--- src/rtl/beep_pkg.sv ---
// Shared constants for the note player: note periods, FSM encoding, beat timing.
package beep_pkg;

  localparam int PERIOD_W = 20;
  localparam int BEATS_W  = 4;
  localparam int NOTE_W   = PERIOD_W + BEATS_W;

  localparam logic [23:0] TIME_125MS_DEF = 24'd12499999;
  localparam logic [23:0] GAP_CYCLES_DEF = 24'd1249999;

  // Tone periods in 100 MHz clock cycles.
  localparam logic [PERIOD_W-1:0] NOTE_REST = 20'd0;
  localparam logic [PERIOD_W-1:0] NOTE_C4   = 20'd382219;
  localparam logic [PERIOD_W-1:0] NOTE_D4   = 20'd340530;
  localparam logic [PERIOD_W-1:0] NOTE_E4   = 20'd303370;
  localparam logic [PERIOD_W-1:0] NOTE_F4   = 20'd286344;
  localparam logic [PERIOD_W-1:0] NOTE_G4   = 20'd255102;
  localparam logic [PERIOD_W-1:0] NOTE_A4   = 20'd227273;
  localparam logic [PERIOD_W-1:0] NOTE_B4   = 20'd202478;
  localparam logic [PERIOD_W-1:0] NOTE_C5   = 20'd191113;
  localparam logic [PERIOD_W-1:0] NOTE_D5   = 20'd170262;

  localparam logic [1:0] ST_IDLE = 2'd0;
  localparam logic [1:0] ST_LOAD = 2'd1;
  localparam logic [1:0] ST_PLAY = 2'd2;
  localparam logic [1:0] ST_GAP  = 2'd3;

  typedef struct packed {
    logic [PERIOD_W-1:0] period;
    logic [BEATS_W-1:0]  beats;
  } note_t;

  // Periods 0 and 1 cannot form a square wave; treat them as silence.
  function automatic logic is_rest(input logic [PERIOD_W-1:0] period);
    return period < 20'd2;
  endfunction

endpackage

--- src/rtl/beep_note_player_if.sv ---
// Note command handshake between a producer and the note player.
interface beep_note_player_if;
  import beep_pkg::*;

  logic                note_valid;
  logic                note_ready;
  logic [PERIOD_W-1:0] note_period;
  logic [BEATS_W-1:0]  note_beats;

  modport master (
    output note_valid,
    output note_period,
    output note_beats,
    input  note_ready
  );

  modport slave (
    input  note_valid,
    input  note_period,
    input  note_beats,
    output note_ready
  );

endinterface

--- src/rtl/beep_note_fifo.sv ---
// Note command buffer: synchronous FIFO with first-word fall-through read.
module beep_note_fifo #(
  parameter int WIDTH = 24,
  parameter int DEPTH = 4
) (
  input  logic                       clk,
  input  logic                       rst,
  input  logic                       push,
  input  logic                       pop,
  input  logic [WIDTH-1:0]           wdata,
  output logic [WIDTH-1:0]           rdata,
  output logic                       full,
  output logic                       empty,
  output logic [$clog2(DEPTH):0]     level
);

  localparam int AW = $clog2(DEPTH);
  localparam int CW = AW + 1;

  logic [WIDTH-1:0] mem [DEPTH];
  logic [AW-1:0]    wr_ptr;
  logic [AW-1:0]    rd_ptr;
  logic [CW-1:0]    count;

  assign rdata = mem[rd_ptr];
  assign full  = count == CW'(DEPTH);
  assign empty = count == '0;
  assign level = count;

  always_ff @(posedge clk) begin
    if (rst) begin
      wr_ptr <= '0;
      rd_ptr <= '0;
      count  <= '0;
    end else begin
      if (push)
        wr_ptr <= wr_ptr + AW'(1);
      if (pop)
        rd_ptr <= rd_ptr + AW'(1);
      unique case ({push, pop})
        2'b10:   count <= count + CW'(1);
        2'b01:   count <= count - CW'(1);
        default: count <= count;
      endcase
    end
  end

  always_ff @(posedge clk) begin
    if (push)
      mem[wr_ptr] <= wdata;
  end

endmodule

--- src/rtl/beep_note_player.sv ---
// Buffered square-wave note player for a piezo buzzer.
// Define BEEP_GAP_EN to insert a silent gap after every played note.
module beep_note_player
  import beep_pkg::*;
#(
  parameter logic [23:0] TIME_125MS = TIME_125MS_DEF,
  parameter logic [23:0] GAP_CYCLES = GAP_CYCLES_DEF,
  parameter int          FIFO_DEPTH = 4
) (
  input  logic                clk,
  input  logic                rst,
  beep_note_player_if.slave   bus,
  input  logic                mute,
  output logic                busy,
  output logic                beep
);

  localparam int LW = $clog2(FIFO_DEPTH) + 1;

  logic          push;
  logic          pop;
  logic          fifo_full;
  logic          fifo_empty;
  logic [LW-1:0] fifo_level;
  note_t         head;
  note_t         wnote;

  logic [1:0]          state;
  logic [1:0]          state_nx;
  logic [PERIOD_W-1:0] period;
  logic [BEATS_W-1:0]  beats_left;
  logic [23:0]         beat_cnt;
  logic [PERIOD_W-1:0] tone_cnt;

  logic beat_wrap;
  logic play_exit;
  logic tone_wrap;
  logic tone_hi;
  logic more;
  logic beep_nx;

  assign bus.note_ready = !fifo_full;
  assign push  = bus.note_valid && !fifo_full;
  assign pop   = state == ST_LOAD;
  assign wnote = '{period: bus.note_period, beats: bus.note_beats};

  beep_note_fifo #(
    .WIDTH (NOTE_W),
    .DEPTH (FIFO_DEPTH)
  ) u_fifo (
    .clk   (clk),
    .rst   (rst),
    .push  (push),
    .pop   (pop),
    .wdata (wnote),
    .rdata (head),
    .full  (fifo_full),
    .empty (fifo_empty),
    .level (fifo_level)
  );

  // A push landing in the decision cycle counts, so notes chain without an idle slot.
  assign more      = !fifo_empty || push;
  assign beat_wrap = beat_cnt == TIME_125MS;
  assign play_exit = beat_wrap && beats_left == 4'd1;
  assign tone_wrap = is_rest(period) || tone_cnt == period - 20'd1;
  assign tone_hi   = tone_cnt >= (period >> 1);

  assign beep_nx = state == ST_PLAY && !play_exit &&
                   !is_rest(period) && !mute && tone_hi;

  assign busy = state != ST_IDLE || !fifo_empty;

`ifdef BEEP_GAP_EN
  logic [23:0] gap_cnt;
  logic        gap_done;

  assign gap_done = gap_cnt == GAP_CYCLES;

  always_ff @(posedge clk) begin
    if (rst)
      gap_cnt <= '0;
    else if (state == ST_GAP && !gap_done)
      gap_cnt <= gap_cnt + 24'd1;
    else
      gap_cnt <= '0;
  end
`else
  logic unused_gap;
  assign unused_gap = ^GAP_CYCLES;
`endif

  always_comb begin
    state_nx = state;
    case (state)
      ST_IDLE: begin
        if (!fifo_empty)
          state_nx = ST_LOAD;
      end
      ST_LOAD: begin
        if (head.beats != '0)
          state_nx = ST_PLAY;
        else if (fifo_level > LW'(1) || push)
          state_nx = ST_LOAD;
        else
          state_nx = ST_IDLE;
      end
      ST_PLAY: begin
        if (play_exit) begin
`ifdef BEEP_GAP_EN
          state_nx = ST_GAP;
`else
          state_nx = more ? ST_LOAD : ST_IDLE;
`endif
        end
      end
      ST_GAP: begin
`ifdef BEEP_GAP_EN
        if (gap_done)
          state_nx = more ? ST_LOAD : ST_IDLE;
`else
        state_nx = ST_IDLE;
`endif
      end
      default: state_nx = ST_IDLE;
    endcase
  end

  always_ff @(posedge clk) begin
    if (rst) begin
      state      <= ST_IDLE;
      period     <= '0;
      beats_left <= '0;
      beat_cnt   <= '0;
      tone_cnt   <= '0;
      beep       <= 1'b0;
    end else begin
      state <= state_nx;
      beep  <= beep_nx;
      unique case (1'b1)
        state == ST_LOAD: begin
          period     <= head.period;
          beats_left <= head.beats;
          beat_cnt   <= '0;
          tone_cnt   <= '0;
        end
        state == ST_PLAY: begin
          beat_cnt <= beat_wrap ? '0 : beat_cnt + 24'd1;
          tone_cnt <= tone_wrap ? '0 : tone_cnt + 20'd1;
          if (beat_wrap)
            beats_left <= beats_left - 4'd1;
        end
        default: begin
          beat_cnt <= beat_cnt;
        end
      endcase
    end
  end

endmodule
--- src/flat_wrapper.sv ---
// flat-port wrapper written by rule: the top's interface ports become plain ports
module beep_note_player_flat import beep_pkg::*;
#(
  parameter logic [23:0] TIME_125MS = TIME_125MS_DEF,
  parameter logic [23:0] GAP_CYCLES = GAP_CYCLES_DEF,
  parameter int          FIFO_DEPTH = 4
)
  (clk, rst, mute, busy, beep, bus_note_valid, bus_note_period, bus_note_beats, bus_note_ready);
  beep_note_player_if bus_i ();
  input  logic clk;
  input  logic rst;
  input  logic mute;
  output logic busy;
  output logic beep;
  input wire logic [$bits(bus_i.note_valid)-1:0] bus_note_valid;
  input wire logic [$bits(bus_i.note_period)-1:0] bus_note_period;
  input wire logic [$bits(bus_i.note_beats)-1:0] bus_note_beats;
  output wire logic [$bits(bus_i.note_ready)-1:0] bus_note_ready;
  assign bus_i.note_valid = bus_note_valid;
  assign bus_i.note_period = bus_note_period;
  assign bus_i.note_beats = bus_note_beats;
  assign bus_note_ready = bus_i.note_ready;
  beep_note_player #(.TIME_125MS(TIME_125MS), .GAP_CYCLES(GAP_CYCLES), .FIFO_DEPTH(FIFO_DEPTH)) u_core (.clk(clk), .rst(rst), .bus(bus_i), .mute(mute), .busy(busy), .beep(beep));
endmodule
--- config.mk ---
export PLATFORM = asap7
export DESIGN_NAME = beep_note_player_flat
export DESIGN_NICKNAME = d
export VERILOG_FILES = /design/src/rtl/beep_pkg.sv /design/src/rtl/beep_note_player_if.sv /design/src/rtl/beep_note_fifo.sv /design/src/rtl/beep_note_player.sv /design/src/flat_wrapper.sv
export SDC_FILE = /design/constraint.sdc
export NUM_CORES = 1
export LEC_CHECK = 0
export BUFFER_PORTS_ARGS = -buffer_cell BUFx2_ASAP7_75t_R
export CAP_MARGIN = 10
export CORE_UTILIZATION = 55
export CORNER = TC
export CTS_CLUSTER_DIAMETER = 40
export DETAILED_ROUTE_END_ITERATION = 6
export MAX_ROUTING_LAYER = M5
export PLACE_DENSITY = 0.74
export SETUP_SLACK_MARGIN = 5.0
export SLEW_MARGIN = 10
export SYNTH_ARGS = -nofsm -noshare
export SYNTH_HDL_FRONTEND = slang
export SYNTH_SLANG_ARGS = --single-unit
--- constraint.sdc ---
# times in ps, capacitances in fF
create_clock -name clk -period 540 [get_ports clk]
set_input_delay 81 -clock clk [delete_from_list [all_inputs] [get_ports clk]]
set_output_delay 81 -clock clk [all_outputs]
set_load 5 [all_outputs]
After elaboration in Yosys (flattened, before gate mapping):

Memory sizes are Yosys's and may differ from the RTL's. A register that Yosys moved wholly into a read port is not among the register bits.
Cells that the tools add are included.

* $add $sub $neg: 8
* order comparisons: 3
* equal/unequal tests: 12
* mux-type cells: 17
* reduce and logical (&&, ||, !) cells: 23

Operator list (count)
* one-hot mux 24 bit (2 select lines): 1
* one-hot mux 20 bit (2 select lines): 1
* adder 24 x 1 -> 24 bit (second input constant): 1
* equality test 24 bit (second input constant): 1
* two-way mux 24 bit: 1
* adder 20 x 1 -> 20 bit (second input constant): 1
* equality test 20 bit: 1
* >= comparator 20 x 19 -> 1 bit: 1
* < comparator 20 x 2 -> 1 bit (second input constant): 1
* two-way mux 20 bit: 1
* subtractor 20 x 1 -> 20 bit (second input constant): 1
* two-way mux 2 bit: 5
* one-hot mux 2 bit (4 select lines): 1
* one-hot mux 4 bit (2 select lines): 1
* equality test 2 bit (second input constant): 3
* logical AND 1 bit: 6
* one-hot mux 3 bit (2 select lines): 1
* nonzero test 2 bit: 3
* zero test 1 bit: 5
* adder 2 x 1 -> 2 bit (second input constant): 2
* equality test 2 x 1 -> 1 bit (second input constant): 2
* equality test 4 x 1 -> 1 bit (second input constant): 1
* logical OR 1 bit: 4
* two-way mux 1 bit: 4
* 12 further kinds: 14

* bits in registers: 78
* memory bits (writable): 96
* output and inout port bits: 3
* logic and storage cells: 73
* memories kept: 1

Memory list
* u_core.u_fifo.mem: words 4, bits a word 24, read ports 1, clocked after Yosys merged registers in 1, write ports 1, RTL line beep_note_fifo.sv:20 `logic [WIDTH-1:0] mem [DEPTH];`

Longest topological paths before layout:

Gate-level depths: netlist (run 1).

* depth after elaboration: 7
* gate-level depth with buffers: 10
* mapped depth without buffers: 8

Cells and area by module:

Synthesis (run 1) repeated with hierarchy kept, for this count alone.

* cells, all modules: 1156
* area, all modules: 145.231 um^2

Modules (own cells, without submodules)
* beep_note_player: times used 1, cells each 615, area each 74.941 um^2, sequential area each 20.704 um^2
* beep_note_fifo: times used 1, cells each 541, area each 70.290 um^2, sequential area each 30.618 um^2

Least setup slack after synthesis (run 1):

Ideal clock, no wire load.

* path kind: reg-to-reg
* from: register u_core.tone_cnt[3]
* to: register u_core.tone_cnt[19]
* setup time: 21.4 ps
* arrival time: 384.3 ps
* path slack: 134.3 ps
* cell stages (with the launch flop): 9
* path buffers: 1
* period minus slack after synthesis: 405.7 ps
* path through: DFFHQNx1 > BUFx6f > OR5x1 > OR4x1 > OR5x1 > OR4x1 > OR5x1 > AO21x1 > OAI21x1

* cells in the longest elaborated chain, start to end: 4
* elaborated cells on any way between the ends: 5

Ends and longest elaborated chain
* start, declared: RTL line beep_note_player.sv:33 `logic [PERIOD_W-1:0] tone_cnt;`
* start signal, assigned: RTL line beep_note_player.sv:149 `tone_cnt <= tone_wrap ? '0 : tone_cnt + 20'd1;`
* parallel branches: the longest is 2 deep, another holds adder 20 x 1 -> 20 bit
* two-way mux 20 bit (*): RTL line beep_note_player.sv:149
* one-hot mux 20 bit (2 select lines) (*): RTL line beep_note_player.sv:140 `unique case (1'b1)`

Every way passes the cells marked *.
A chain may end at the register's enable or synchronous reset.

Final worst setup path (run 1):

* from: register u_core.period[1]
* to: register u_core.tone_cnt[14]

* cells in the longest elaborated chain, start to end: 5
* elaborated cells on any way between the ends: 6

Ends and longest elaborated chain
* start, declared: RTL line beep_note_player.sv:30 `logic [PERIOD_W-1:0] period;`
* start signal, assigned: RTL line beep_note_player.sv:142 `period <= head.period;`
* subtractor 20 x 1 -> 20 bit: RTL line beep_note_player.sv:66 `assign tone_wrap = is_rest(period) || tone_cnt == period - 20'd1;`
* equality test 20 bit: RTL line beep_note_player.sv:66
* logical OR 1 bit (*): RTL line beep_note_player.sv:66
* two-way mux 20 bit (*): RTL line beep_note_player.sv:149
* one-hot mux 20 bit (2 select lines) (*): RTL line beep_note_player.sv:140

Every way passes the cells marked *; elsewhere a longest branch is shown, timed or not.

==> qor.log, run 1 <==
qor: status.run_status complete, no violations
qor: timing.finClkSkew 7.49 ps
qor: critical_path.crit_path_cell_trace AND4x1, AND5x1, AND2x2, OA222x2, AND4x1, AND5x1, OA33x2, NOR2x1
qor: die.overall_die_width 17.9 µm
qor: timing.rsz_0062_raised_after_global_routing false
qor: critical_path.crit_path_top_delay_cell AND5x1_ASAP7_75t_R
qor: cts.path_clk_slew 23 ps
qor: cts.cts.sinks 176
qor: critical_path.r2r-start u_core.period[1]
qor: pwr.leakagePower 125 nW
qor: global_route.use_m3 17.6%
qor: pwr.power_density 12200 nW/µm²
qor: route.drtAntennaViolNets 0
qor: finish.drive_above_1_share 22.8%
qor: timing.hold-worst-slack 16.1 ps
qor: global_route.grt_use_total 11.8%
qor: finish.area_growth_syn_to_layout 6.13%
qor: placed_design.port_buffers 30
qor: die.starting_utilization_of_the_core_area 55.8%
qor: cts.cts_tree done
qor: placed_design.gp_routability_congestion 0.612
qor: global_route.grt_busiest_layer M2
qor: pwr.power.share.clock 19.4%
qor: pwr.proportion_of_total_power_due_to_net_switching 35.2%
qor: pwr.netSwitchingPower 0.632 mW
qor: die.io_pins 31
qor: run.max_cap_violations 0
qor: route.finalWirelength 2380 µm
qor: global_route.via_count_of_the_first_global_routing_pass 8272
qor: finish.sequential_cell_area 51.3 µm²
qor: yosys.yosys_warnings 1
qor: placed_design.dp_hpwl 1530 µm
qor: route.wl_cell 1.90 µm
qor: timing.hold_viol_final 0
qor: global_route.grt.overflow.total 0
qor: timing.final_min_period_over_clock_period 88.4%
qor: critical_path.worst-endpoint-arrival 553 ps
qor: timing.max_freq 2100 MHz
qor: route.initialDrtViolationCount 290
qor: hold_path.timing.hold.worst.start bus_note_period[14]
qor: die.die_area 319 µm²
qor: yosys.cells_after_synthesis 1138
qor: route.via_per_inst 7.41
qor: pwr.cell_internal_pwr 1.16 mW
qor: timing.max_slew_margin 48.3%
qor: yosys.synth_area_per_cell 0.122 µm²
qor: timing.final_max_slew_viol_count 0
qor: finish.diodes_inserted 0
qor: critical_path.max_stage_delay 99 ps
qor: cts.clock-root-buffer BUFx4_ASAP7_75t_R
qor: route.drtPass1Iterations 4
qor: critical_path.timing.critical_path.fanout_max 20
qor: critical_path.critPathCaptureType register
qor: hold_path.worstHoldPathType in2reg
qor: global_route.grt_pass1_wl 3880 µm
qor: yosys.ys_types 35
qor: timing.fin_tns_setup 0 ps
qor: route.vias_after_detailed_routing 9265
qor: cts.worst_skew_pair.late_latency 88 ps
qor: critical_path.crit_type reg2reg
qor: global_route.global_route.usage.m2 23.1%
qor: yosys.yosys_register_bits 176
qor: route.drt_drc_violations_left 0
qor: yosys.seq_area_frac_synth 37.1%
qor: finish.layout.filler_cells 1328
qor: global_route.groute.layer.m4.usage 1.81%
qor: critical_path.worstPathRequired 616 ps
qor: pwr.combinational_group_share_of_total_power 39.2%
qor: timing.pin_slew_with_the_least_headroom_to_its_limit 166 ps
qor: critical_path.crit_path_start_kind register
qor: cts.cts_max_path_buffers 2
qor: critical_path.cp_num_buf_inv 0
qor: cts.htree_levels 4
qor: pwr.p_seq_share 41.4%
qor: critical_path.cpLargestDelayFamily simple AND/OR/NAND/NOR gates
qor: pwr.peakVddDrop 3.97 mV
qor: finish.multi_input_area 75.7 µm²
qor: cts.postCtsHoldBufs 0
qor: yosys.synth_fp_nets 1166
qor: yosys.synthesis.area 138 µm²
qor: critical_path.crit_start u_core.period[1]
qor: timing.final_period_minus_worst_setup_slack 477 ps
qor: finish.finish.net_count 1149
qor: die.placementRows 58
qor: die.placeable_core_area 248 µm²
qor: cts.post_cts_sizing_count 0
qor: yosys.postSynth.topFlopCell DFFHQNx1_ASAP7_75t_R
qor: finish.finalCoreUtilization 59.3%
qor: yosys.async_flop_share 0%
qor: timing.report.final.setup_viol 0
qor: die.die_h 17.9 µm
qor: global_route.grt_max_degree 71
qor: cts.cts-buffers-inserted 17
qor: cts.postCtsSetupBuffers 0
[power by group through the flow]
stage	sequential, mW	combinational (mW)	clock (mW)
2_1_floorplan	0.739	0.666	0
3_3_place_gp	0.760	0.697	0
3_5_place_dp	0.761	0.701	0
4_1_cts	0.745	0.704	0.351
5_1_grt	0.754	0.739	0.362
6_report	0.744	0.704	0.348
[registers in the layout, indices dropped and copies added (netlist names), named ones only]
register	cells
u_core.beat_cnt	24
u_core.tone_cnt	20
u_core.u_fifo.level	3
u_core.state	2
u_core.period	20
u_core.u_fifo.mem	96
u_core.beep	1
u_core.beats_left	4
u_core.u_fifo.wr_ptr	2
u_core.u_fifo.rd_ptr	2
[metal layers]
layer	part of all wire, %	routed length, µm
M2	45	1060
M3	48	1130
M4	6.5	154
M5	1.2	28
M6	0	0
M7	0	0
[final timing paths]
check	endpoint	slack [ps]	depth (start not counted)
max	u_core.tone_cnt[14]	63	8
min	u_core.u_fifo.mem[1][18]	16	2
max reg2reg	u_core.tone_cnt[14]	63	8
min reg2reg	u_core.tone_cnt[19]	64	1
[cell usage after synthesis, types with 2 or more instances]
library cell | count | area [µm²]
BUFx2_ASAP7_75t_R | 77 | 5.61
OAI21x1_ASAP7_75t_R | 14 | 1.63
OR5x1_ASAP7_75t_R | 12 | 1.40
INVx1_ASAP7_75t_R | 127 | 5.55
OR4x1_ASAP7_75t_R | 43 | 4.39
AND5x1_ASAP7_75t_R | 7 | 0.816
AOI22x1_ASAP7_75t_R | 2 | 0.292
XOR2x2_ASAP7_75t_R | 11 | 1.76
XNOR2x2_ASAP7_75t_R | 26 | 4.17
OR3x1_ASAP7_75t_R | 70 | 6.12
NAND3x1_ASAP7_75t_R | 5 | 0.802
OA33x2_ASAP7_75t_R | 2 | 0.292
OA21x2_ASAP7_75t_R | 17 | 1.74
MAJx2_ASAP7_75t_R | 5 | 0.656
AND2x2_ASAP7_75t_R | 31 | 2.71
NOR3x1_ASAP7_75t_R | 2 | 0.321
AO32x1_ASAP7_75t_R | 4 | 0.467
NOR2x1_ASAP7_75t_R | 117 | 10.2
AO221x1_ASAP7_75t_R | 3 | 0.437
OAI22x1_ASAP7_75t_R | 2 | 0.292
AOI211x1_ASAP7_75t_R | 2 | 0.350
AND3x1_ASAP7_75t_R | 24 | 2.10
OA211x2_ASAP7_75t_R | 71 | 8.28
NAND2x1_ASAP7_75t_R | 79 | 6.91
DFFHQNx1_ASAP7_75t_R | 176 | 51.3
AO22x1_ASAP7_75t_R | 3 | 0.394
OA222x2_ASAP7_75t_R | 2 | 0.350
AO21x1_ASAP7_75t_R | 152 | 13.3
OR2x2_ASAP7_75t_R | 15 | 1.31
AOI21x1_ASAP7_75t_R | 18 | 2.10
AND4x1_ASAP7_75t_R | 15 | 1.53
[metrics by stage]
step           instances  area, µm²  power (mW)  setup slack [ps]
2_1_floorplan       1138        138        1.40               134
3_3_place_gp        1218        139        1.46              77.7
3_5_place_dp        1218        139        1.46              75.7
4_1_cts             1250        147        1.80              67.5
5_1_grt             1250        147        1.86              51.2
6_report            1250        147        1.80              62.8
[kinds of logic after synthesis]
family / synth area share, %
compound gates: 21.9
xor+xnor: 4.29
fa+ha+maj: 0.474
buf+inv: 8.18
flops: 37.1
simple gates: 28.0
[placed cells by master, fill, tap and decap left out, types with 3 or more instances in the layout]
cell type | Yosys | final
DFFHQNx1_ASAP7_75t_R | 176 | 175
AO21x1_ASAP7_75t_R | 152 | 152
INVx1_ASAP7_75t_R | 127 | 127
NOR2x1_ASAP7_75t_R | 117 | 117
NAND2x1_ASAP7_75t_R | 79 | 79
OA211x2_ASAP7_75t_R | 71 | 71
OR3x1_ASAP7_75t_R | 70 | 70
OR4x1_ASAP7_75t_R | 43 | 43
AND2x2_ASAP7_75t_R | 31 | 31
BUFx2_ASAP7_75t_R | 77 | 30
XNOR2x2_ASAP7_75t_R | 26 | 26
AND3x1_ASAP7_75t_R | 24 | 24
AOI21x1_ASAP7_75t_R | 18 | 18
OA21x2_ASAP7_75t_R | 17 | 17
BUFx10_ASAP7_75t_R | 0 | 16
AND4x1_ASAP7_75t_R | 15 | 15
OR2x2_ASAP7_75t_R | 15 | 15
OAI21x1_ASAP7_75t_R | 14 | 14
OR5x1_ASAP7_75t_R | 12 | 12
XOR2x2_ASAP7_75t_R | 11 | 11
BUFx3_ASAP7_75t_R | 0 | 10
AND5x1_ASAP7_75t_R | 7 | 7
MAJx2_ASAP7_75t_R | 5 | 5
NAND3x1_ASAP7_75t_R | 5 | 5
AO32x1_ASAP7_75t_R | 4 | 4
AO221x1_ASAP7_75t_R | 3 | 3
AO22x1_ASAP7_75t_R | 3 | 3
[cell type report]
cell class / count / area share, %
Tap cell: 116 / 2.30
Timing Repair Buffer: 42 / 2.28
Clock buffer: 18 / 2.37
Sequential cell: 176 / 35.0
Clock inverter: 14 / 2.73
Multi-Input combinational cell: 757 / 51.6
Inverter: 127 / 3.78
(Power assumes the default switching activity.)
==> inputs of run 2 (changes only) <==
CTS_CLUSTER_DIAMETER = 8   (was 40)
clock period = 440 ps   (was 540 ps; I/O delays follow)
==> run 2 against run 1 <==
Net effect:
- die area unchanged
- utilization up 1.1 points
- clock-buffer cell count is the same
- critical path depth grew 2
- non-clock buffer count up 41
- hold slack lost 12 ps
- sequential cell count unchanged
- critical path type unchanged
- critical endpoint is now u_core.tone_cnt[0]
==> qor.log, run 2 (synthesis results as in run 1) <==
qor: status.run_status complete, no violations
qor: timing.fin_tns_setup 0 ps
qor: global_route.via_count_of_the_first_global_routing_pass 8611
qor: pwr.peakVddDrop 4.65 mV
qor: finish.layout_commonest_cell DFFHQNx1_ASAP7_75t_R
qor: route.detail_route.wirelength.m2 1080 µm
qor: critical_path.timing.critical_path.fanout_max 11
qor: finish.finish.net_count 1190
qor: finish.layout.cells.most_common_list DFFHQNx1_ASAP7_75t_R (175), AO21x1_ASAP7_75t_R (152), INVx1_ASAP7_75t_R (127)
qor: cts.cts_tree done
qor: finish.reg_top3 u_core.u_fifo.mem x96, u_core.beat_cnt x24
qor: pwr.leakagePower 131 nW
qor: die.die_h 17.9 µm
qor: critical_path.max_stage_delay 70 ps
qor: critical_path.r2r-start u_core.period[0]
qor: global_route.grt_max_degree 83
qor: timing.final_period_minus_worst_setup_slack 415 ps
qor: route.finalWirelength 2470 µm
qor: finish.largest_register u_core.u_fifo.mem
qor: cts.worst_skew_pair.late_latency 87 ps
qor: placed_design.gp_routability_congestion 0.625
qor: route.drt_drc_violations_left 0
qor: route.via_per_inst 7.44
qor: timing.finClkSkew 6.65 ps
qor: timing.final_max_slew_viol_count 0
qor: placed_design.dp_hpwl 1640 µm
qor: global_route.grt_use_total 12.1%
qor: critical_path.worst-endpoint-arrival 489 ps
qor: route.wl_m3 1200 µm
qor: route.wl_cell 1.91 µm
qor: finish.largest_register_ff_count 96
qor: hold_path.timing.hold.worst.start bus_note_period[16]
qor: timing.max_slew_margin 40.0%
qor: die.placementRows 58
qor: cts.path_clk_slew 20 ps
qor: timing.final_min_period_over_clock_period 94.4%
qor: timing.max_freq 2410 MHz
qor: die.placeable_core_area 248 µm²
qor: critical_path.crit_path_cell_trace AND4x1, BUFx3, AO21x1, AND4x1, OA211x2, AND4x1, AND5x1, BUFx6f, OR3x1, AOI21x1
qor: hold_path.worstHoldPathType in2reg
qor: placed_design.port_buffers 30
qor: run.max_cap_violations 0
qor: finish.diodes_inserted 0
qor: critical_path.critPathCaptureType register
qor: cts.cts_max_path_buffers 2
qor: route.wl_m4 160 µm
qor: die.die_area 319 µm²
qor: timing.rsz_0062_raised_after_global_routing false
qor: placed_design.number_of_placed_cells_counting_well_taps 1246
qor: global_route.grt.overflow.total 0
qor: cts.cts.sinks 176
qor: global_route.grt_pass1_wl 4000 µm
qor: finish.fin_cells 1291
qor: route.drtPass1Iterations 4
qor: finish.drive_above_1_share 25.4%
qor: cts.htree_levels 4
qor: critical_path.crit_top_cell AND4x1_ASAP7_75t_R
qor: critical_path.crit_type reg2reg
qor: cts.cts-buffers-inserted 17
qor: die.io_pins 31
qor: route.drtAntennaViolNets 0
qor: cts.post_cts_sizing_count 0
qor: critical_path.crit_start u_core.period[0]
qor: die.overall_die_width 17.9 µm
qor: pwr.power_density 14800 nW/µm²
qor: timing.report.final.setup_viol 0
qor: critical_path.crit_path_start_kind register
qor: cts.clock-root-buffer BUFx4_ASAP7_75t_R
qor: critical_path.crit_path_top_delay_cell AND5x1_ASAP7_75t_R
qor: route.initialDrtViolationCount 239
qor: finish.area_growth_syn_to_layout 8.07%
qor: placed_design.preCtsSetupSlack 36.2 ps
qor: timing.postLayoutSetupSlackWorst 24.8 ps
qor: route.vias_after_detailed_routing 9603
qor: timing.pin_slew_with_the_least_headroom_to_its_limit 192 ps
qor: critical_path.ff2ff_setup_slack 25 ps
qor: critical_path.worstPathRequired 513 ps
qor: timing.hold_viol_final 0
qor: finish.layout.filler_cells 1337
qor: die.starting_utilization_of_the_core_area 55.8%
run 2: changes by cell type in the layout (fill, tap and decap cells not counted), moves of 2 or more:
| cell | change |
|---|---|
| BUFx3_ASAP7_75t_R | +26 |
| BUFx2_ASAP7_75t_R | +14 |
| BUFx6f_ASAP7_75t_R | +2 |
| INVx5_ASAP7_75t_R | +2 |
run 2: layer usage:
metal	track usage [%]	vias up	share of wire [%]
M1	-	3951	-
M2	23.4	5233	44
M3	18.5	382	48
M4	1.69	37	6.5
M5	1.49	0	1.2
M6	-	0	0
M7	-	-	0
run 2: path summary, 6_finish.rpt:
check / cells after the start / endpoint
worst max-delay path: 10 / u_core.tone_cnt[0]
worst min-delay path: 2 / u_core.u_fifo.mem[1][20]
worst max register to register: 10 / u_core.tone_cnt[0]
worst min register to register: 1 / u_core.tone_cnt[19]
run 2: final cells by class:
type                    instances  area [µm²]  area share (%)
multi-input cells             757        75.7            50.6
flip-flops and latches        176        51.3            34.3
repair buffers                 83        6.87            4.59
inverters                     127        5.55            3.72
clock buffers                  18        3.44            2.30
well taps                     116        3.38            2.26
clock inverters                14        3.22            2.16
run 2: worst max-delay path: cells and delay by family (launching register included):
family          cells  cell delay (ps)
compound gates      3               61
buf+inv             2               71
flops               1               68
simple gates        5              197
run 2: where the power goes:
part / switching, mW / total (mW) / internal, mW
Clock: 0.221 / 0.410 / 0.189
Sequential: 0.134 / 0.898 / 0.764
Combinational: 0.419 / 0.908 / 0.489
run 2: stage by stage:
stage	area (µm²)	hold slack, ps	utilization (%)	power (mW)
final	150	4.23	60.3	2.22
after CTS	149	0.918	60.0	2.22
after global routing	150	0.102	60.3	2.29
after global placement	142	64.0	57.3	1.81
after floorplan	138	59.6	-	1.72
after detailed placement	142	64.5	57.3	1.82
run 2: what timing repair did:
item,in CTS,in global routing
hold buffers,0,13
endpoints found under the hold margin,0,37
setup buffers,0,0
==> inputs of run 3 (changes only) <==
PLACE_DENSITY = 0.71   (was 0.74)
RECOVER_POWER = 50   (was unset)
SYNTH_HIERARCHICAL = 1   (was unset)
SYNTH_MINIMUM_KEEP_SIZE = 0   (was unset)
==> run 3 against run 2 <==
Net effect:
- register-to-register slack lost 7 ps
- hold slack lost 0.61 ps
- sequential cell count is the same
- critical path type unchanged
- design area grew 3.3%
- cell count grew 1.2%
==> qor.log, run 3 <==
qor: finish.largest_register_ff_count 96
qor: die.overall_die_width 18.2 µm
qor: pwr.power_density 16300 nW/µm²
qor: die.placementRows 59
qor: global_route.grt_pass1_wl 4180 µm
qor: timing.postLayoutSetupSlackWorst 18.3 ps
qor: route.drtAntennaViolNets 0
qor: cts.worst_skew_pair.late_latency 88 ps
qor: cts.clock-root-buffer BUFx4_ASAP7_75t_R
qor: run.max_cap_violations 0
qor: cts.cts-buffers-inserted 17
qor: route.drt_drc_violations_left 0
qor: route.wl_cell 1.97 µm
qor: critical_path.critPathCaptureType register
qor: placed_design.port_buffers 30
qor: timing.pin_slew_with_the_least_headroom_to_its_limit 230 ps
qor: yosys.ys_top_cells_by_area DFFHQNx1_ASAP7_75t_R (35%), NOR2x1_ASAP7_75t_R (8.8%), AO21x1_ASAP7_75t_R (6.7%)
qor: yosys.ys_top_cells_by_count DFFHQNx1_ASAP7_75t_R (176), NOR2x1_ASAP7_75t_R (146), INVx1_ASAP7_75t_R (124)
qor: die.placeable_core_area 258 µm²
qor: timing.finClkSkew 8.44 ps
qor: pwr.total_power 2.52 mW
qor: critical_path.crit_path_cell_trace AND4x1, BUFx3, AND4x1, XNOR2x2, AND2x2, AND5x1, AO31x2, OR5x1, OAI21x1
qor: yosys.seq_area_frac_synth 35.3%
qor: critical_path.crit_path_top_delay_cell OR5x1_ASAP7_75t_R
qor: critical_path.timing.critical_path.fanout_max 24
qor: route.drtPass1Iterations 4
qor: critical_path.worstPathRequired 508 ps
qor: placed_design.number_of_placed_cells_counting_well_taps 1260
qor: status.run_status complete, no violations
qor: timing.hold_viol_final 0
qor: pwr.peakVddDrop 5.40 mV
qor: yosys.cells_after_synthesis 1156
qor: yosys.yosys_warnings 34
qor: route.vias_after_detailed_routing 9628
qor: cts.path_clk_slew 21 ps
qor: finish.drive_above_1_share 29.5%
qor: timing.final_period_minus_worst_setup_slack 422 ps
qor: die.die_h 18.2 µm
qor: yosys.ys_types 41
qor: cts.cts_max_path_buffers 2
qor: timing.final_max_slew_viol_count 0
qor: finish.reg_top3 u_core/u_fifo/mem x96, u_core/beat_cnt x24
qor: critical_path.worst-endpoint-arrival 490 ps
qor: pwr.leakagePower 133 nW
qor: global_route.via_count_of_the_first_global_routing_pass 8779
qor: timing.rsz_0062_raised_after_global_routing false
qor: global_route.grt.overflow.total 0
qor: timing.fin_tns_setup 0 ps
qor: route.via_per_inst 7.37
qor: timing.final_min_period_over_clock_period 95.8%
qor: die.io_pins 31
qor: yosys.synthMostInstantiatedCell DFFHQNx1_ASAP7_75t_R
qor: route.finalWirelength 2570 µm
qor: placed_design.dp_hpwl 1730 µm
qor: yosys.synth.top_cell.area_share 35.3%
qor: die.die_area 333 µm²
qor: finish.layout_commonest_cell DFFHQNx1_ASAP7_75t_R
qor: finish.fin_cells 1306
qor: finish.area_growth_syn_to_layout 6.31%
qor: yosys.synth_top_cell_by_area DFFHQNx1_ASAP7_75t_R
qor: yosys.synth_fp_nets 1184
qor: critical_path.crit_top_cell AND4x1_ASAP7_75t_R
qor: route.initialDrtViolationCount 270
qor: global_route.grt_max_degree 52
qor: cts.post_cts_sizing_count 0
qor: finish.finish.net_count 1203
qor: critical_path.crit_path_start_kind register
qor: yosys.synth_area_per_cell 0.126 µm²
qor: critical_path.crit_type reg2reg
qor: cts.cts_tree done
qor: finish.diodes_inserted 0
qor: yosys.postSynth.topFlopCell DFFHQNx1_ASAP7_75t_R
qor: global_route.grt_use_total 12.1%
qor: yosys.async_flop_share 0%
qor: critical_path.max_stage_delay 61 ps
qor: yosys.yosys_register_bits 176
qor: finish.layout.cells.most_common_list DFFHQNx1_ASAP7_75t_R (176), NOR2x1_ASAP7_75t_R (146), INVx1_ASAP7_75t_R (124)
qor: finish.largest_register u_core/u_fifo/mem
qor: placed_design.gp_routability_congestion 0.654
qor: timing.max_freq 2370 MHz
qor: cts.htree_levels 4
qor: die.starting_utilization_of_the_core_area 56.3%
qor: timing.max_slew_margin 28.0%
qor: timing.hold-worst-slack 3.63 ps
qor: placed_design.preCtsSetupSlack 23.5 ps
qor: hold_path.worstHoldPathType in2reg
qor: yosys.synthesis.area 145 µm²
qor: cts.cts.sinks 176
qor: timing.report.final.setup_viol 0
run 3: timing repair:
item	CTS	global route
hold buffers	5	9
hold endpoints to repair	8	14
setup buffers	0	0
run 3: area by class of cell:
type	instances	area [µm²]
Tap cell	118	3.44
Clock inverter	14	4.02
Timing Repair Buffer	81	6.42
Clock buffer	18	3.81
Fill cell	1362	104
Sequential cell	176	51.3
Inverter	126	5.54
Multi-Input combinational cell	773	79.9
run 3: report_power, final:
group | switching, mW | internal (mW)
sequential | 0.135 | 0.777
clock | 0.240 | 0.215
combinational | 0.540 | 0.611
run 3: kinds of logic after synthesis:
| group | count (synthesis) | synth area share [%] |
|---|---|---|
| AOI/OAI and AO/OA | 336 | 25.5 |
| xor gates and xnor gates | 38 | 4.20 |
| adders and majority gates | 4 | 0.361 |
| buffers and inverters | 207 | 9.47 |
| DFF | 176 | 35.3 |
| and+or+nand+nor | 395 | 25.1 |
run 3: worst paths after layout:
check                           start                      end  slack [ps]  depth (start not counted)
setup reg to reg     u_core/period[2]      u_core/tone_cnt[17]          18                          9
setup / recovery     u_core/period[2]      u_core/tone_cnt[17]          18                          9
hold / removal     bus_note_period[4]  u_core/u_fifo/mem[0][8]           4                          2
hold reg to reg   u_core/tone_cnt[19]      u_core/tone_cnt[19]          66                          1
run 3: critical path: cells and delay by family, from the launching register on:
| family | cells | cell delay (ps) |
|---|---|---|
| buf+inv | 1 | 37 |
| flops | 1 | 56 |
| simple gates | 5 | 199 |
| compound gates | 2 | 68 |
| xor+xnor | 1 | 38 |
run 3: layer usage:
metal  wire [µm]  vias up  track usage (%)  part of all wire [%]
M4           146       25             2.05                   5.7
M6             0        0                -                     0
M7             0        -                -                     0
M3          1260      356             18.6                    49
M2          1140     5248             23.1                    44
M5            26        0             1.39                   1.0
M1             -     3999                -                     -
run 3: per-stage QoR:
step,utilization [%],area [µm²]
floorplan,-,145
global placement,56.6,146
detailed placement,56.6,146
CTS,59.8,154
global route,59.8,154
finish,59.8,154
